This run uses the ASAP7 PDK with modified .lib files. The gates' delay, capacitance and power values were changed, so the results differ from those of the original ASAP7. The other PDK files (.lef, .gds, wire RC) are unchanged.

**src/rtl/sc_lane_shifter.sv**
```systemverilog
// sc_lane_shifter: per-lane vehicle pattern rotator driven by the velocity-stage tick.
// Rotates the occupancy pattern one cell per rising tick edge while running, counts
// executed shifts modulo LANE_WIDTH, pulses on full rotation and flags frog collisions.
// Optional feature macro: SC_LANE_BIDIR_EN (adds SC_LANE_DIR_IN, overrides DIR).
module sc_lane_shifter #(
  parameter int unsigned LANE_WIDTH = 8,
  parameter int unsigned DIR        = 0
) (
  input  logic                          SC_VEL_CLOCK_50,
  input  logic                          SC_VEL_RESET,
  input  logic                          SC_LANE_TICK_IN,
  input  logic                          SC_LANE_LOAD_IN,
  input  logic [LANE_WIDTH-1:0]         SC_LANE_PATTERN_IN,
  input  logic                          SC_LANE_ENABLE_IN,
  input  logic [LANE_WIDTH-1:0]         SC_LANE_FROG_MASK_IN,
`ifdef SC_LANE_BIDIR_EN
  input  logic                          SC_LANE_DIR_IN,
`endif
  output logic [LANE_WIDTH-1:0]         SC_LANE_DATA_OUT,
  output logic                          SC_LANE_STEP_OUT,
  output logic [$clog2(LANE_WIDTH)-1:0] SC_LANE_STEPS_OUT,
  output logic                          SC_LANE_WRAP_OUT,
  output logic                          SC_LANE_HIT_OUT
);

  localparam int unsigned StepsW = $clog2(LANE_WIDTH);
  localparam logic [StepsW-1:0] StepsMax = StepsW'(LANE_WIDTH - 1);

  typedef enum logic [1:0] {StIdle, StRun, StPause} state_e;

  state_e                r_state;
  state_e                w_state_nxt;
  logic                  r_tick_prev;
  logic [LANE_WIDTH-1:0] r_data;
  logic [StepsW-1:0]     r_steps;
  logic                  r_step;
  logic                  r_wrap;
  logic                  r_hit;

  logic                  w_dir;
  logic                  w_edge;
  logic                  w_shift;
  logic                  w_last_step;
  logic [LANE_WIDTH-1:0] w_rot;

`ifdef SC_LANE_BIDIR_EN
  assign w_dir = SC_LANE_DIR_IN;
`else
  assign w_dir = (DIR != 0);
`endif

  assign w_edge      = SC_LANE_TICK_IN & ~r_tick_prev;
  // Load always wins over a coincident edge; state and enable must both allow the shift.
  assign w_shift     = (r_state == StRun) & SC_LANE_ENABLE_IN & w_edge & ~SC_LANE_LOAD_IN;
  assign w_last_step = (r_steps == StepsMax);
  assign w_rot       = w_dir ? {r_data[0], r_data[LANE_WIDTH-1:1]}
                             : {r_data[LANE_WIDTH-2:0], r_data[LANE_WIDTH-1]};

  // State register.
  always_ff @(posedge SC_VEL_CLOCK_50 or posedge SC_VEL_RESET) begin
    if (SC_VEL_RESET) begin
      r_state <= StIdle;
    end else begin
      r_state <= w_state_nxt;
    end
  end

  // Next-state logic: load from any state, enable toggles between run and pause.
  always_comb begin
    w_state_nxt = r_state;
    if (SC_LANE_LOAD_IN) begin
      w_state_nxt = SC_LANE_ENABLE_IN ? StRun : StPause;
    end else begin
      unique case (r_state)
        StRun:   if (!SC_LANE_ENABLE_IN) w_state_nxt = StPause;
        StPause: if (SC_LANE_ENABLE_IN)  w_state_nxt = StRun;
        default: w_state_nxt = r_state;
      endcase
    end
  end

  // Tick history, sampled every cycle regardless of state.
  always_ff @(posedge SC_VEL_CLOCK_50 or posedge SC_VEL_RESET) begin
    if (SC_VEL_RESET) begin
      r_tick_prev <= 1'b0;
    end else begin
      r_tick_prev <= SC_LANE_TICK_IN;
    end
  end

  // Pattern, step counter and step/wrap pulses.
  always_ff @(posedge SC_VEL_CLOCK_50 or posedge SC_VEL_RESET) begin
    if (SC_VEL_RESET) begin
      r_data  <= '0;
      r_steps <= '0;
      r_step  <= 1'b0;
      r_wrap  <= 1'b0;
    end else if (SC_LANE_LOAD_IN) begin
      r_data  <= SC_LANE_PATTERN_IN;
      r_steps <= '0;
      r_step  <= 1'b0;
      r_wrap  <= 1'b0;
    end else begin
      r_step <= w_shift;
      r_wrap <= w_shift & w_last_step;
      if (w_shift) begin
        r_data  <= w_rot;
        r_steps <= w_last_step ? '0 : r_steps + StepsW'(1);
      end
    end
  end

  // Collision flag from the currently displayed pattern; suppressed before the first load.
  always_ff @(posedge SC_VEL_CLOCK_50 or posedge SC_VEL_RESET) begin
    if (SC_VEL_RESET) begin
      r_hit <= 1'b0;
    end else begin
      r_hit <= (r_state != StIdle) & (|(r_data & SC_LANE_FROG_MASK_IN));
    end
  end

  assign SC_LANE_DATA_OUT  = r_data;
  assign SC_LANE_STEP_OUT  = r_step;
  assign SC_LANE_STEPS_OUT = r_steps;
  assign SC_LANE_WRAP_OUT  = r_wrap;
  assign SC_LANE_HIT_OUT   = r_hit;

endmodule

```
**config.mk**
```make
export PLATFORM = asap7
export DESIGN_NAME = sc_lane_shifter
export DESIGN_NICKNAME = d
export VERILOG_FILES = /design/src/rtl/sc_lane_shifter.sv
export SDC_FILE = /design/constraint.sdc
export NUM_CORES = 1
export LEC_CHECK = 0
export ABC_AREA = 0
export BUFFER_PORTS_ARGS = -buffer_cell BUFx2_ASAP7_75t_R
export CAP_MARGIN = 20
export CORE_MARGIN = 1.2
export CORE_UTILIZATION = 50
export CORNER = TC
export DETAILED_ROUTE_END_ITERATION = 8
export PLACE_DENSITY = 0.8
export SETUP_SLACK_MARGIN = 30.0
export SLEW_MARGIN = 20
export SYNTH_ARGS = -nofsm -noshare
export SYNTH_HDL_FRONTEND = slang
export SYNTH_SLANG_ARGS = --single-unit
export TC_NLDM_LIB_FILES = /design/modified/asap7sc7p5t_AO_RVT_TT_nldm_211120.lib /design/modified/asap7sc7p5t_INVBUF_RVT_TT_nldm_220122.lib /design/modified/asap7sc7p5t_OA_RVT_TT_nldm_211120.lib /design/modified/asap7sc7p5t_SIMPLE_RVT_TT_nldm_211120.lib /design/modified/asap7sc7p5t_SEQ_RVT_TT_nldm_220123.lib
```
**constraint.sdc**
```tcl
# times in ps, capacitances in fF
create_clock -name SC_VEL_CLOCK_50 -period 200 [get_ports SC_VEL_CLOCK_50]
set_input_delay 10 -clock SC_VEL_CLOCK_50 [delete_from_list [all_inputs] [get_ports SC_VEL_CLOCK_50]]
set_output_delay 10 -clock SC_VEL_CLOCK_50 [all_outputs]
set_load 1 [all_outputs]
```
**asap7_excerpts/config.mk**
```make
# Excerpt of asap7/config.mk
# A value set with ?= is a default, which the design's own settings replace.
export DONT_USE_CELLS          = *x1p*_ASAP7* *xp*_ASAP7*
export DONT_USE_CELLS          += SDF* ICG*
export MIN_ROUTING_LAYER       ?= M2
export MIN_CLK_ROUTING_LAYER   ?= M4
export MAX_ROUTING_LAYER       ?= M7
```
**asap7_excerpts/tech.lef**
```lef
# Excerpt of asap7/lef/asap7_tech_1x_201209.lef
LAYER M2
  TYPE ROUTING ;
  DIRECTION HORIZONTAL ;
  WIDTH 0.018 ;
  PITCH 0.045 0.036 ;
END M2
LAYER M3
  TYPE ROUTING ;
  DIRECTION VERTICAL ;
  PITCH 0.036 ;
  WIDTH 0.018 ;
END M3
LAYER M4
  TYPE ROUTING ;
  DIRECTION HORIZONTAL ;
  PITCH 0.048 ;
  WIDTH 0.024 ;
END M4
LAYER M5
  TYPE ROUTING ;
  DIRECTION VERTICAL ;
  PITCH 0.048 ;
  WIDTH 0.024 ;
END M5
LAYER M6
  TYPE ROUTING ;
  DIRECTION HORIZONTAL ;
  PITCH 0.064 ;
  WIDTH 0.032 ;
END M6
LAYER M7
  TYPE ROUTING ;
  DIRECTION VERTICAL ;
  PITCH 0.064 ;
  WIDTH 0.032 ;
  TYPE ROUTING ;
  DIRECTION VERTICAL ;
END M7
# Excerpt of asap7/lef/asap7sc7p5t_28_R_1x_220121a.lef
SITE asap7sc7p5t
  CLASS CORE ;
  SIZE 0.054 BY 0.270 ;
END asap7sc7p5t
```
**asap7_excerpts/setRC.tcl**
```tcl
# Excerpt of asap7/setRC.tcl
# Resistance in kohm and capacitance in fF, per um of wire. Final timing uses extracted values instead.
set_layer_rc -layer M2 -resistance 4.62311E-02 -capacitance 1.84542E-01
set_layer_rc -layer M3 -resistance 3.63251E-02 -capacitance 1.53955E-01
set_layer_rc -layer M4 -resistance 2.03083E-02 -capacitance 1.89434E-01
set_layer_rc -layer M5 -resistance 1.93005E-02 -capacitance 1.71593E-01
set_layer_rc -layer M6 -resistance 1.18619E-02 -capacitance 1.76146E-01
set_layer_rc -layer M7 -resistance 1.25311E-02 -capacitance 1.47030E-01
set_wire_rc -signal -resistance 3.23151E-02 -capacitance 1.73323E-01
set_wire_rc -clock -resistance 5.13971E-02 -capacitance 1.44549E-01
```
**asap7_excerpts/modified/cells.lib**
```liberty
/* Modified .lib (not the original ASAP7 values) */
/* Excerpt of the modified library that the flow read. It holds, for a selection of cell families,
   the type with the most total area after synthesis. It also covers part of the worst setup path
   after layout. Delay tables are given for some arcs of that path, cut to the rows and columns near
   its slews and loads. The other tables are samples, cut to their first index points. All files
   have the units and conditions of the first. Other cells, attributes and tables are omitted. */
/* /design/modified/asap7sc7p5t_AO_RVT_TT_nldm_211120.lib (modified) */
library (asap7sc7p5t_AO_RVT_TT_nldm_211120) {
  delay_model : table_lookup;
  capacitive_load_unit (1,ff);
  leakage_power_unit : "1pW";
  time_unit : "1ps";
  voltage_unit : "1V";
  nom_voltage : 0.7;
  lu_table_template (delay_template_7x7_x1) {
    variable_1 : input_net_transition;
    variable_2 : total_output_net_capacitance;
  }
  power_lut_template (power_template_7x7_x1) {
    variable_1 : input_transition_time;
    variable_2 : total_output_net_capacitance;
  }
  cell (AO21x1_ASAP7_75t_R) {
    area : 0.08748;
    pin (Y) {
      direction : output;
      function : "(A1 * A2) + (B)";
      timing () {
        related_pin : "A2";
        timing_sense : positive_unate;
        timing_type : combinational;
        cell_rise (delay_template_7x7_x1) {
          index_1 ("10, 20, 40");
          index_2 ("0.72, 1.44, 2.88");
          values ( \
            "17.9626, 21.1913, 27.0778", \
            "20.7986, 24.0156, 29.9274", \
            "24.7294, 28.0312, 34.0944" \
          );
        }
      }
    }
    pin (A1) {
      direction : input;
      capacitance : 0.561585;
      rise_capacitance : 0.561585;
      fall_capacitance : 0.552954;
    }
    pin (A2) {
      direction : input;
      capacitance : 0.57572;
      rise_capacitance : 0.57572;
      fall_capacitance : 0.575306;
    }
    pin (B) {
      direction : input;
      capacitance : 0.576444;
      rise_capacitance : 0.570155;
      fall_capacitance : 0.576444;
    }
  }
  cell (AO22x1_ASAP7_75t_R) {
    area : 0.13122;
    leakage_power () {
      value : 110.772;
    }
    pin (Y) {
      direction : output;
      function : "(A1 * A2) + (B1 * B2)";
      internal_power () {
        related_pin : "B2";
        when : "(!A1 * !A2 * B1)";
        rise_power (power_template_7x7_x1) {
          index_1 ("5, 10");
          index_2 ("0.72, 1.44");
          values ( \
            "0.0923366, 0.0961209", \
            "0.0898188, 0.0932168" \
          );
        }
      }
    }
    pin (A1) {
      direction : input;
      capacitance : 0.377019;
      rise_capacitance : 0.377019;
      fall_capacitance : 0.376463;
    }
    pin (A2) {
      direction : input;
      capacitance : 0.412662;
      rise_capacitance : 0.408302;
      fall_capacitance : 0.412662;
    }
    pin (B1) {
      direction : input;
      capacitance : 0.400901;
      rise_capacitance : 0.400901;
      fall_capacitance : 0.395505;
    }
    pin (B2) {
      direction : input;
      capacitance : 0.427676;
      rise_capacitance : 0.427676;
      fall_capacitance : 0.427471;
    }
  }
}
/* /design/modified/asap7sc7p5t_INVBUF_RVT_TT_nldm_220122.lib (modified) */
library (asap7sc7p5t_INVBUF_RVT_TT_nldm_211120) {
  lu_table_template (delay_template_7x7_x1) {
    variable_1 : input_net_transition;
    variable_2 : total_output_net_capacitance;
  }
  power_lut_template (power_template_7x7_x1) {
    variable_1 : input_transition_time;
    variable_2 : total_output_net_capacitance;
  }
  cell (BUFx2_ASAP7_75t_R) {
    area : 0.0729;
    leakage_power () {
      value : 170.532;
    }
    pin (Y) {
      direction : output;
      function : "A";
      timing () {
        related_pin : "A";
        timing_sense : positive_unate;
        timing_type : combinational;
        cell_rise (delay_template_7x7_x1) {
          index_1 ("5, 10");
          index_2 ("1.44, 2.88");
          values ( \
            "12.6829, 15.1661", \
            "14.0143, 16.4452" \
          );
        }
      }
    }
    pin (A) {
      direction : input;
      capacitance : 0.448794;
      rise_capacitance : 0.448794;
      fall_capacitance : 0.448753;
    }
  }
  cell (INVx1_ASAP7_75t_R) {
    area : 0.04374;
    leakage_power () {
      value : 36.3227;
    }
    pin (Y) {
      direction : output;
      function : "!A";
      internal_power () {
        related_pin : "A";
        rise_power (power_template_7x7_x1) {
          index_1 ("5, 10");
          index_2 ("0.72, 1.44");
          values ( \
            "0.128871, 0.132242", \
            "0.123211, 0.126392" \
          );
        }
      }
    }
    pin (A) {
      direction : input;
      capacitance : 0.700519;
      rise_capacitance : 0.700519;
      fall_capacitance : 0.700201;
    }
  }
  cell (INVx3_ASAP7_75t_R) {
    area : 0.0729;
    pin (Y) {
      direction : output;
      function : "!A";
      timing () {
        related_pin : "A";
        timing_sense : negative_unate;
        timing_type : combinational;
        cell_rise (delay_template_7x7_x1) {
          index_1 ("20, 40");
          index_2 ("2.88, 5.76, 11.52");
          values ( \
            "7.31566, 9.91272, 14.3174", \
            "9.90785, 13.4586, 18.7347" \
          );
        }
      }
    }
    pin (A) {
      direction : input;
      capacitance : 1.99655;
      rise_capacitance : 1.99529;
      fall_capacitance : 1.99655;
    }
  }
}
/* /design/modified/asap7sc7p5t_OA_RVT_TT_nldm_211120.lib (modified) */
library (asap7sc7p5t_OA_RVT_TT_nldm_211120) {
  lu_table_template (delay_template_7x7_x1) {
    variable_1 : input_net_transition;
    variable_2 : total_output_net_capacitance;
  }
  cell (OA21x2_ASAP7_75t_R) {
    area : 0.10206;
    leakage_power () {
      value : 225.834;
    }
    pin (Y) {
      direction : output;
      function : "(A1 * B) + (A2 * B)";
      timing () {
        related_pin : "A1";
        timing_sense : positive_unate;
        timing_type : combinational;
        cell_rise (delay_template_7x7_x1) {
          index_1 ("5, 10, 20");
          index_2 ("1.44, 2.88");
          values ( \
            "17.0383, 20.0173", \
            "18.2668, 21.2438", \
            "20.9408, 23.8726" \
          );
        }
      }
    }
    pin (A1) {
      direction : input;
      capacitance : 0.521403;
      rise_capacitance : 0.514316;
      fall_capacitance : 0.521403;
    }
    pin (A2) {
      direction : input;
      capacitance : 0.549798;
      rise_capacitance : 0.548889;
      fall_capacitance : 0.549798;
    }
    pin (B) {
      direction : input;
      capacitance : 0.538295;
      rise_capacitance : 0.538295;
      fall_capacitance : 0.531204;
    }
  }
}
/* /design/modified/asap7sc7p5t_SIMPLE_RVT_TT_nldm_211120.lib (modified) */
library (asap7sc7p5t_SIMPLE_RVT_TT_nldm_211120) {
  lu_table_template (delay_template_7x7_x1) {
    variable_1 : input_net_transition;
    variable_2 : total_output_net_capacitance;
  }
  cell (AND2x2_ASAP7_75t_R) {
    area : 0.08748;
    leakage_power () {
      value : 148.288;
    }
    pin (Y) {
      direction : output;
      function : "(A * B)";
    }
    pin (A) {
      direction : input;
      capacitance : 0.492993;
      rise_capacitance : 0.492993;
      fall_capacitance : 0.479505;
    }
    pin (B) {
      direction : input;
      capacitance : 0.536848;
      rise_capacitance : 0.536546;
      fall_capacitance : 0.536848;
    }
  }
  cell (AND3x2_ASAP7_75t_R) {
    area : 0.10206;
    pin (Y) {
      direction : output;
      function : "(A * B * C)";
      timing () {
        related_pin : "B";
        timing_sense : positive_unate;
        timing_type : combinational;
        cell_rise (delay_template_7x7_x1) {
          index_1 ("10, 20");
          index_2 ("1.44, 2.88");
          values ( \
            "27.0253, 30.9602", \
            "29.1841, 33.1021" \
          );
        }
      }
    }
    pin (A) {
      direction : input;
      capacitance : 0.602267;
      rise_capacitance : 0.600949;
      fall_capacitance : 0.602267;
    }
    pin (B) {
      direction : input;
      capacitance : 0.561821;
      rise_capacitance : 0.561821;
      fall_capacitance : 0.550156;
    }
    pin (C) {
      direction : input;
      capacitance : 0.595796;
      rise_capacitance : 0.595796;
      fall_capacitance : 0.583303;
    }
  }
  cell (NAND2x1_ASAP7_75t_R) {
    area : 0.08748;
    leakage_power () {
      value : 60.2154;
    }
    pin (Y) {
      direction : output;
      function : "(!A) + (!B)";
      timing () {
        related_pin : "A";
        timing_sense : negative_unate;
        timing_type : combinational;
        cell_rise (delay_template_7x7_x1) {
          index_1 ("5, 10");
          index_2 ("0.72, 1.44");
          values ( \
            "9.13185, 11.7403", \
            "10.6414, 13.3355" \
          );
        }
      }
    }
    pin (A) {
      direction : input;
      capacitance : 0.930772;
      rise_capacitance : 0.930772;
      fall_capacitance : 0.896733;
    }
    pin (B) {
      direction : input;
      capacitance : 0.930911;
      rise_capacitance : 0.929512;
      fall_capacitance : 0.930911;
    }
  }
  cell (NOR2x1_ASAP7_75t_R) {
    area : 0.08748;
    leakage_power () {
      value : 69.7534;
    }
    pin (Y) {
      direction : output;
      function : "(!A * !B)";
      timing () {
        related_pin : "A";
        timing_sense : negative_unate;
        timing_type : combinational;
        cell_rise (delay_template_7x7_x1) {
          index_1 ("5, 10");
          index_2 ("0.72, 1.44");
          values ( \
            "9.8759, 12.8614", \
            "11.4759, 14.4849" \
          );
        }
      }
    }
    pin (A) {
      direction : input;
      capacitance : 0.951292;
      rise_capacitance : 0.915556;
      fall_capacitance : 0.951292;
    }
    pin (B) {
      direction : input;
      capacitance : 0.966321;
      rise_capacitance : 0.966321;
      fall_capacitance : 0.963974;
    }
  }
  cell (OR2x2_ASAP7_75t_R) {
    area : 0.08748;
    leakage_power () {
      value : 97.6209;
    }
    pin (Y) {
      direction : output;
      function : "(A) + (B)";
    }
    pin (A) {
      direction : input;
      capacitance : 0.516851;
      rise_capacitance : 0.505367;
      fall_capacitance : 0.516851;
    }
    pin (B) {
      direction : input;
      capacitance : 0.531179;
      rise_capacitance : 0.531179;
      fall_capacitance : 0.52995;
    }
  }
  cell (OR5x2_ASAP7_75t_R) {
    area : 0.13122;
    pin (Y) {
      direction : output;
      function : "(A) + (B) + (C) + (D) + (E)";
      timing () {
        related_pin : "B";
        timing_sense : positive_unate;
        timing_type : combinational;
        cell_fall (delay_template_7x7_x1) {
          index_1 ("5, 10, 20");
          index_2 ("1.44, 2.88, 5.76");
          values ( \
            "41.4265, 45.6954, 52.3553", \
            "42.3379, 46.6047, 53.2565", \
            "44.0885, 48.349, 55.0213" \
          );
        }
      }
    }
    pin (A) {
      direction : input;
      capacitance : 0.527447;
      rise_capacitance : 0.527447;
      fall_capacitance : 0.52526;
    }
    pin (B) {
      direction : input;
      capacitance : 0.478868;
      rise_capacitance : 0.467049;
      fall_capacitance : 0.478868;
    }
    pin (C) {
      direction : input;
      capacitance : 0.476987;
      rise_capacitance : 0.46496;
      fall_capacitance : 0.476987;
    }
    pin (D) {
      direction : input;
      capacitance : 0.478535;
      rise_capacitance : 0.46569;
      fall_capacitance : 0.478535;
    }
    pin (E) {
      direction : input;
      capacitance : 0.516317;
      rise_capacitance : 0.502557;
      fall_capacitance : 0.516317;
    }
  }
  cell (TIEHIx1_ASAP7_75t_R) {
    area : 0.04374;
    leakage_power () {
      value : 0.859296;
    }
    pin (H) {
      direction : output;
      function : "1";
    }
  }
}
/* /design/modified/asap7sc7p5t_SEQ_RVT_TT_nldm_220123.lib (modified) */
library (asap7sc7p5t_SEQ_RVT_TT_nldm_220123) {
  lu_table_template (delay_template_7x7) {
    variable_1 : input_net_transition;
    variable_2 : total_output_net_capacitance;
  }
  power_lut_template (passive_power_template_7x1) {
    variable_1 : input_transition_time;
  }
  cell (DFFASRHQNx1_ASAP7_75t_R) {
    area : 0.37908;
    leakage_power () {
      value : 242.386;
    }
    pin (QN) {
      direction : output;
      function : "IQN";
      timing () {
        related_pin : "CLK";
        timing_sense : non_unate;
        timing_type : rising_edge;
        cell_rise (delay_template_7x7) {
          index_1 ("10, 20, 40, 80");
          index_2 ("1.44, 2.88, 5.76");
          values ( \
            "38.4091, 44.0421, 53.3533", \
            "40.6351, 46.262, 55.57", \
            "44.3068, 49.9409, 59.2516", \
            "49.5224, 55.1565, 64.4672" \
          );
        }
      }
    }
    pin (CLK) {
      direction : input;
      capacitance : 0.601769;
      rise_capacitance : 0.601769;
      fall_capacitance : 0.599425;
      internal_power () {
        when : "(!D * !RESETN * !SETN * !QN)";
        rise_power (passive_power_template_7x1) {
          index_1 ("5, 10, 20");
          values ( \
            "0.315077, 0.311647, 0.305889" \
          );
        }
      }
    }
    pin (D) {
      direction : input;
      capacitance : 0.730183;
      rise_capacitance : 0.730183;
      fall_capacitance : 0.726382;
    }
    pin (RESETN) {
      direction : input;
      capacitance : 0.961727;
      rise_capacitance : 0.961727;
      fall_capacitance : 0.958521;
    }
    pin (SETN) {
      direction : input;
      capacitance : 1.40329;
      rise_capacitance : 1.40041;
      fall_capacitance : 1.40329;
    }
    ff (IQN,IQNN) {
      clear : "!SETN";
      clocked_on : "CLK";
      next_state : "!D";
      preset : "!RESETN";
    }
  }
}
```
(results with the modified .lib)
-- Yosys cells after proc, flatten, opt, wreduce, memory -nomap -nowiden
Index checks and enable logic that the tools add are counted.
- add/sub/neg operators: 1
- reduce and logical (&&, ||, !) cells: 5
- eq/ne operators: 5
- bitwise operators: 9
- mux-type cells: 12
- operators by type and width (cell ; number):
    two-way mux 8 bit ; 2
    two-way mux 3 bit ; 3
    bitwise AND 8 bit ; 1
    two-way mux 2 bit ; 4
    OR reduction 8 bit ; 1
    bitwise AND 1 bit ; 6
    != test 3 bit (second input constant) ; 2
    case mux 2 bit (2 select lines) ; 1
    nonzero test 2 bit ; 2
    adder 3 x 1 -> 3 bit (second input constant) ; 1
    == test 3 bit (second input constant) ; 1
    AND reduction 3 bit ; 1
    nonzero test 3 bit ; 1
    == test 2 x 1 -> 1 bit (second input constant) ; 1
    == test 2 bit (second input constant) ; 1
    two-way mux 1 bit ; 2
    NOT 1 bit ; 2
- output and inout port bits: 14
- bits of input ports: 21
- register bits after elaboration: 17
- logic and storage cells: 39

-- Longest topological paths before layout
- depth after elaboration: 6
- mapped depth: 5

-- Worst setup path before layout
OpenSTA, ideal clock, no wires.
- path type: reg-to-reg
- start point: register r_state[1]
- end point: register r_steps[1] (netlist: SC_LANE_STEPS_OUT[1])
- cell stages (with the launch flop): 6
- period minus slack after synthesis: 161.0 ps
- required time: 187.0 ps
- arrival: 148.0 ps
- setup slack: 39.0 ps
- path through: DFFASRHQNx1 > INVx1 > OR5x2 > INVx3 > AO21x1 > AND3x2
- cells in the longest elaborated chain, start to end: 5
- ends and longest elaborated chain (what ; RTL line ; text):
    start, declared ; 31 ; state_e r_state;
    start signal, assigned ; 62 ; r_state <= StIdle;
    start signal, assigned ; 64 ; r_state <= w_state_nxt;
    == test 2 x 1 -> 1 bit ; 54 ; assign w_shift = (r_state == StRun) & SC_LANE_ENABLE_IN & w_edge & ~SC_LANE_LOAD_IN;
    bitwise AND 1 bit (3 in a row) ; 54 ;
    nonzero test 2 bit (no line) ; -- ;
    end signal, assigned ; 108 ; r_steps <= w_last_step ? '0 : r_steps + StepsW'(1);
    end, declared ; 35 ; logic [StepsW-1:0] r_steps;
No other way between the ends.
A chain may end at the register's enable or synchronous reset.

-- Final worst setup path
Same ends and word-level chain as after synthesis.

-- Use of the excerpt's cells after synthesis
- instances and area (library cell ; number ; area of all instances (sq um)):
    DFFASRHQNx1 ; 17 ; 6.444
    INVx1 ; 20 ; 0.875
    AO22x1 ; 6 ; 0.787
    AO21x1 ; 7 ; 0.612
    AND2x2 ; 6 ; 0.525
    OR2x2 ; 4 ; 0.350
    OA21x2 ; 2 ; 0.204
    NOR2x1 ; 2 ; 0.175
    BUFx2 ; 2 ; 0.146
    OR5x2 ; 1 ; 0.131
    AND3x2 ; 1 ; 0.102
    NAND2x1 ; 1 ; 0.087
    INVx3 ; 1 ; 0.073
    TIEHIx1 ; 1 ; 0.044
    types not in the excerpt (9) ; 17 ; 2.231
    total ; 88 ; 12.787

-- Cell delays on the worst setup path of the routed design
With extracted wires. A load is pins plus wire; the timer also models wire resistance, so a delay can differ from the table's value at that load.
- path type: reg-to-reg
- launch clock arrival: 34.0 ps
- arcs (library cell ; timing arc ; transitions ; input wire delay (ps) ; input transition (ps) ; fanout ; output load (fF) ; cell delay (ps) ; arrival at the output (ps)):
    DFFASRHQNx1 ; CLK to QN ; rise to rise ; 0.0 ; 27.2 ; 2 ; 2.01 ; 44.1 ; 78.1
    INVx2 ; A to Y ; rise to fall ; 0.1 ; 21.1 ; 2 ; 1.20 ; 5.3 ; 83.6
    OR5x2 ; B to Y ; fall to fall ; 0.1 ; 5.4 ; 4 ; 4.48 ; 49.3 ; 132.9
    INVx3 ; A to Y ; fall to rise ; 0.3 ; 26.8 ; 7 ; 4.61 ; 9.9 ; 143.1
    AO21x1 ; A2 to Y ; rise to rise ; 0.1 ; 12.2 ; 1 ; 0.65 ; 18.2 ; 161.5
    AND3x2 ; B to Y ; rise to rise ; 0.0 ; 10.1 ; 1 ; 0.80 ; 25.3 ; 186.8
- arrival: 186.9 ps
- required time: 222.5 ps
- setup slack: 35.7 ps

(results with the modified .lib)
==> flow_summary.json <==
{
  "use_m3": 0.125,
  "p_clk_frac": 0.355,
  "row_count": 18,
  "path_cells": "INVx2, OR5x2, INVx3, AO21x1, AND3x2",
  "cts.root.buffer_cell": "BUFx2",
  "fin_area_um2": 18.0,
  "antenna_cells": 0,
  "worst_pin_slew_ps": 103,
  "seqPwrFrac": 0.417,
  "yosysWarningCount": 1,
  "start_util": 0.530,
  "ff2ff_path_depth": 5,
  "p_leak_uw": 0.0121,
  "cts_made_buffers": 3,
  "arrival_ps": 187,
  "vias_per_cell": 5.68,
  "cts_tree": "built",
  "p_per_area_nw_per_um2": 13600,
  "worstPathRequired_ps": 223,
  "grt_pass1_vias": 1071,
  "cap_violations": 0,
  "ant_nets": 0,
  "tns_ps": 0,
  "dieArea_um2": 55.6,
  "drive_gt1_frac": 0.466,
  "endpoint": "SC_LANE_STEPS_OUT[1]",
  "cp-end-kind": "flop",
  "crit_path_max_fanout": 7,
  "place_congestion": 0.461,
  "timing.fmax_mhz": 6090,
  "p_comb_frac": 0.227,
  "max_stage_delay_ps": 49,
  "period_needed_ps": 164,
  "dr.pass1.iters": 4,
  "nNetsFinal": 170,
  "grt_pass1_wl_um": 441,
  "drt_iter0_drc": 31,
  "wl_per_cell_um": 1.45,
  "slew_headroom": 0.679,
  "track_usage": 0.0611,
  "p_int_uw": 176,
  "status": "finished, final reports clean",
  "final_common_cell": "BUFx2",
  "globalRoutem4Util": 0.0181,
  "core_um2": 24.1,
  "final_max_slew_viol_count": 0,
  "post_dp_cell_area_um2": 16.8,
  "cts_buffer_depth": 2,
  "io_pins": 35,
  "cts_htree_levels": 1,
  "cts.sinks": 17,
  "drt-m2-wl_um": 88,
  "fin_crit_sh": 0.822,
  "fin_worst_skew_ps": 3.51,
  "regToRegEndpoint": "SC_LANE_STEPS_OUT[1]",
  "worstSetupStartpoint": "r_state[1]",
  "final_cell_mix": "BUFx2, INVx1, DFFASRHQNx1, TIEHIx1, AO21x1",
  "start_kind": "flop",
  "clk_latency_ps": 34,
  "yosysUniqueCellTypes": 23,
  "fp.dieW_um": 7.46,
  "cp_slowest_cell": "OR5x2",
  "m4_length_um": 19,
  "hold_viol": 0,
  "overflow": 0,
  "die_y_um": 7.46,
  "avgSynthCellArea_um2": 0.145,
  "wl_um": 266,
  "dp_hpwl_um": 212,
  "drc": 0,
  "net-switching-power_uw": 69.5,
  "wl_m3_um": 131,
  "ys_seq_area_frac": 0.504,
  "via_count": 1045,
  "grt_start_max_net_pins": 18,
  "postSynthCellCount": 88,
  "reg2reg_from": "r_state[1]",
  "grt.busiest_layer": "M3",
  "r2r_slack_ps": 36,
  "worstHoldPathType": "in -> async",
  "area_growth_pct": 40.7,
  "ir_worst_vdd_uv": 7500,
  "syn-cell-area_um2": 12.8,
  "path_clk_slew_ps": 28,
  "ys_ff_latch": 17,
  "port_buffers": 34,
  "setup_viol": 0,
  "grt_use_m2": 0.111,
  "switching_share": 0.283,
  "worstSetupPathType": "reg -> reg",
  "rsz0062_at_grt": "no"
}
-- flip-flops by register name, indices dropped and copies added, names as in the netlist --
signal	count
SC_LANE_DATA_OUT	8
SC_LANE_HIT_OUT	1
SC_LANE_STEPS_OUT	3
SC_LANE_STEP_OUT	1
SC_LANE_WRAP_OUT	1
r_state	2
r_tick_prev	1
-- per-stage QoR --
step	util	setup slack, ps	power, uW	hold WS [ps]	instances
CTS	0.745	33.1	247	0.773	184
floorplan	-	39.0	141	3.15	104
finish	0.745	35.7	246	0.760	184
detailed placement	0.696	32.6	158	17.1	172
global route	0.745	31.9	253	0.907	184
global placement	0.696	36.2	157	17.0	172
-- metal layers --
layer / share of wire / vias to the layer above
M1: - / 396
M2: 0.33 / 551
M3: 0.49 / 70
M4: 0.071 / 28
M5: 0.10 / 0
M6: 0 / 0
M7: 0 / -
-- cell usage after synthesis --
master,instances,area (um2)
OR3x1,1,0.0875
AO221x1,3,0.437
BUFx2,2,0.146
NOR2x1,2,0.175
AO221x2,3,0.481
AND2x4,1,0.146
OR5x2,1,0.131
OR4x1,1,0.102
OA22x2,1,0.146
INVx1,20,0.875
AOI21x1,5,0.583
AND2x2,6,0.525
OR2x2,4,0.350
OA21x2,2,0.204
AO21x1,7,0.612
TIEHIx1,1,0.0437
AND4x1,1,0.102
BUFx6f,1,0.146
NAND2x1,1,0.0875
DFFASRHQNx1,17,6.44
INVx3,1,0.0729
AND3x2,1,0.102
AO22x1,6,0.787
-- timing repair --
item / 4_1_cts / 5_1_grt
pin swaps: 1 / 1
hold buffers: 6 / 0
setup buffers: 2 / 0
resized for setup: 1 / 1
hold endpoints to repair: 5 / 0
setup endpoints to repair: 1 / 5
-- critical path, delay by kind of cell (launching register included) --
| kind | cells | cell delay (ps) |
|---|---|---|
| flops | 1 | 44 |
| compound gates | 1 | 18 |
| buf+inv | 2 | 15 |
| simple gates | 2 | 75 |
-- power groups by stage --
stage          sequential, uW  clock, uW  combinational [uW]
2_1_floorplan             104          0                36.3
3_3_place_gp              105          0                52.1
3_5_place_dp              105          0                52.5
4_1_cts                   103       88.2                55.9
5_1_grt                   103       90.8                59.5
6_report                  103       87.2                55.8
-- cell families (layout without fill, tap and decap cells) --
family          after synthesis  after routing  synth area share
other cells                   1             17           0.00342
buf+inv                      24             68            0.0969
flops                        17             17             0.504
simple gates                 19             19             0.141
compound gates               27             27             0.254
-- final cells by class --
cell class	instances	area (um2)
inverters	21	0.962
tie cells	17	0.744
multi-input cells	46	5.07
flip-flops and latches	17	6.44
fillers	122	6.15
clock buffers	4	0.539
well taps	36	1.05
repair buffers	43	3.18
-- worst min-delay path by stage --
stage,end,slack (ps),depth (start not counted)
2_1_floorplan,r_tick_prev,3,0
3_3_place_gp,r_tick_prev,17,1
3_5_place_dp,r_tick_prev,17,1
4_1_cts,r_tick_prev,0.8,3
5_1_grt,r_tick_prev,0.9,3
6_report,SC_LANE_DATA_OUT[1],0.8,2
Note: power is estimated with default switching activity, not from simulation.
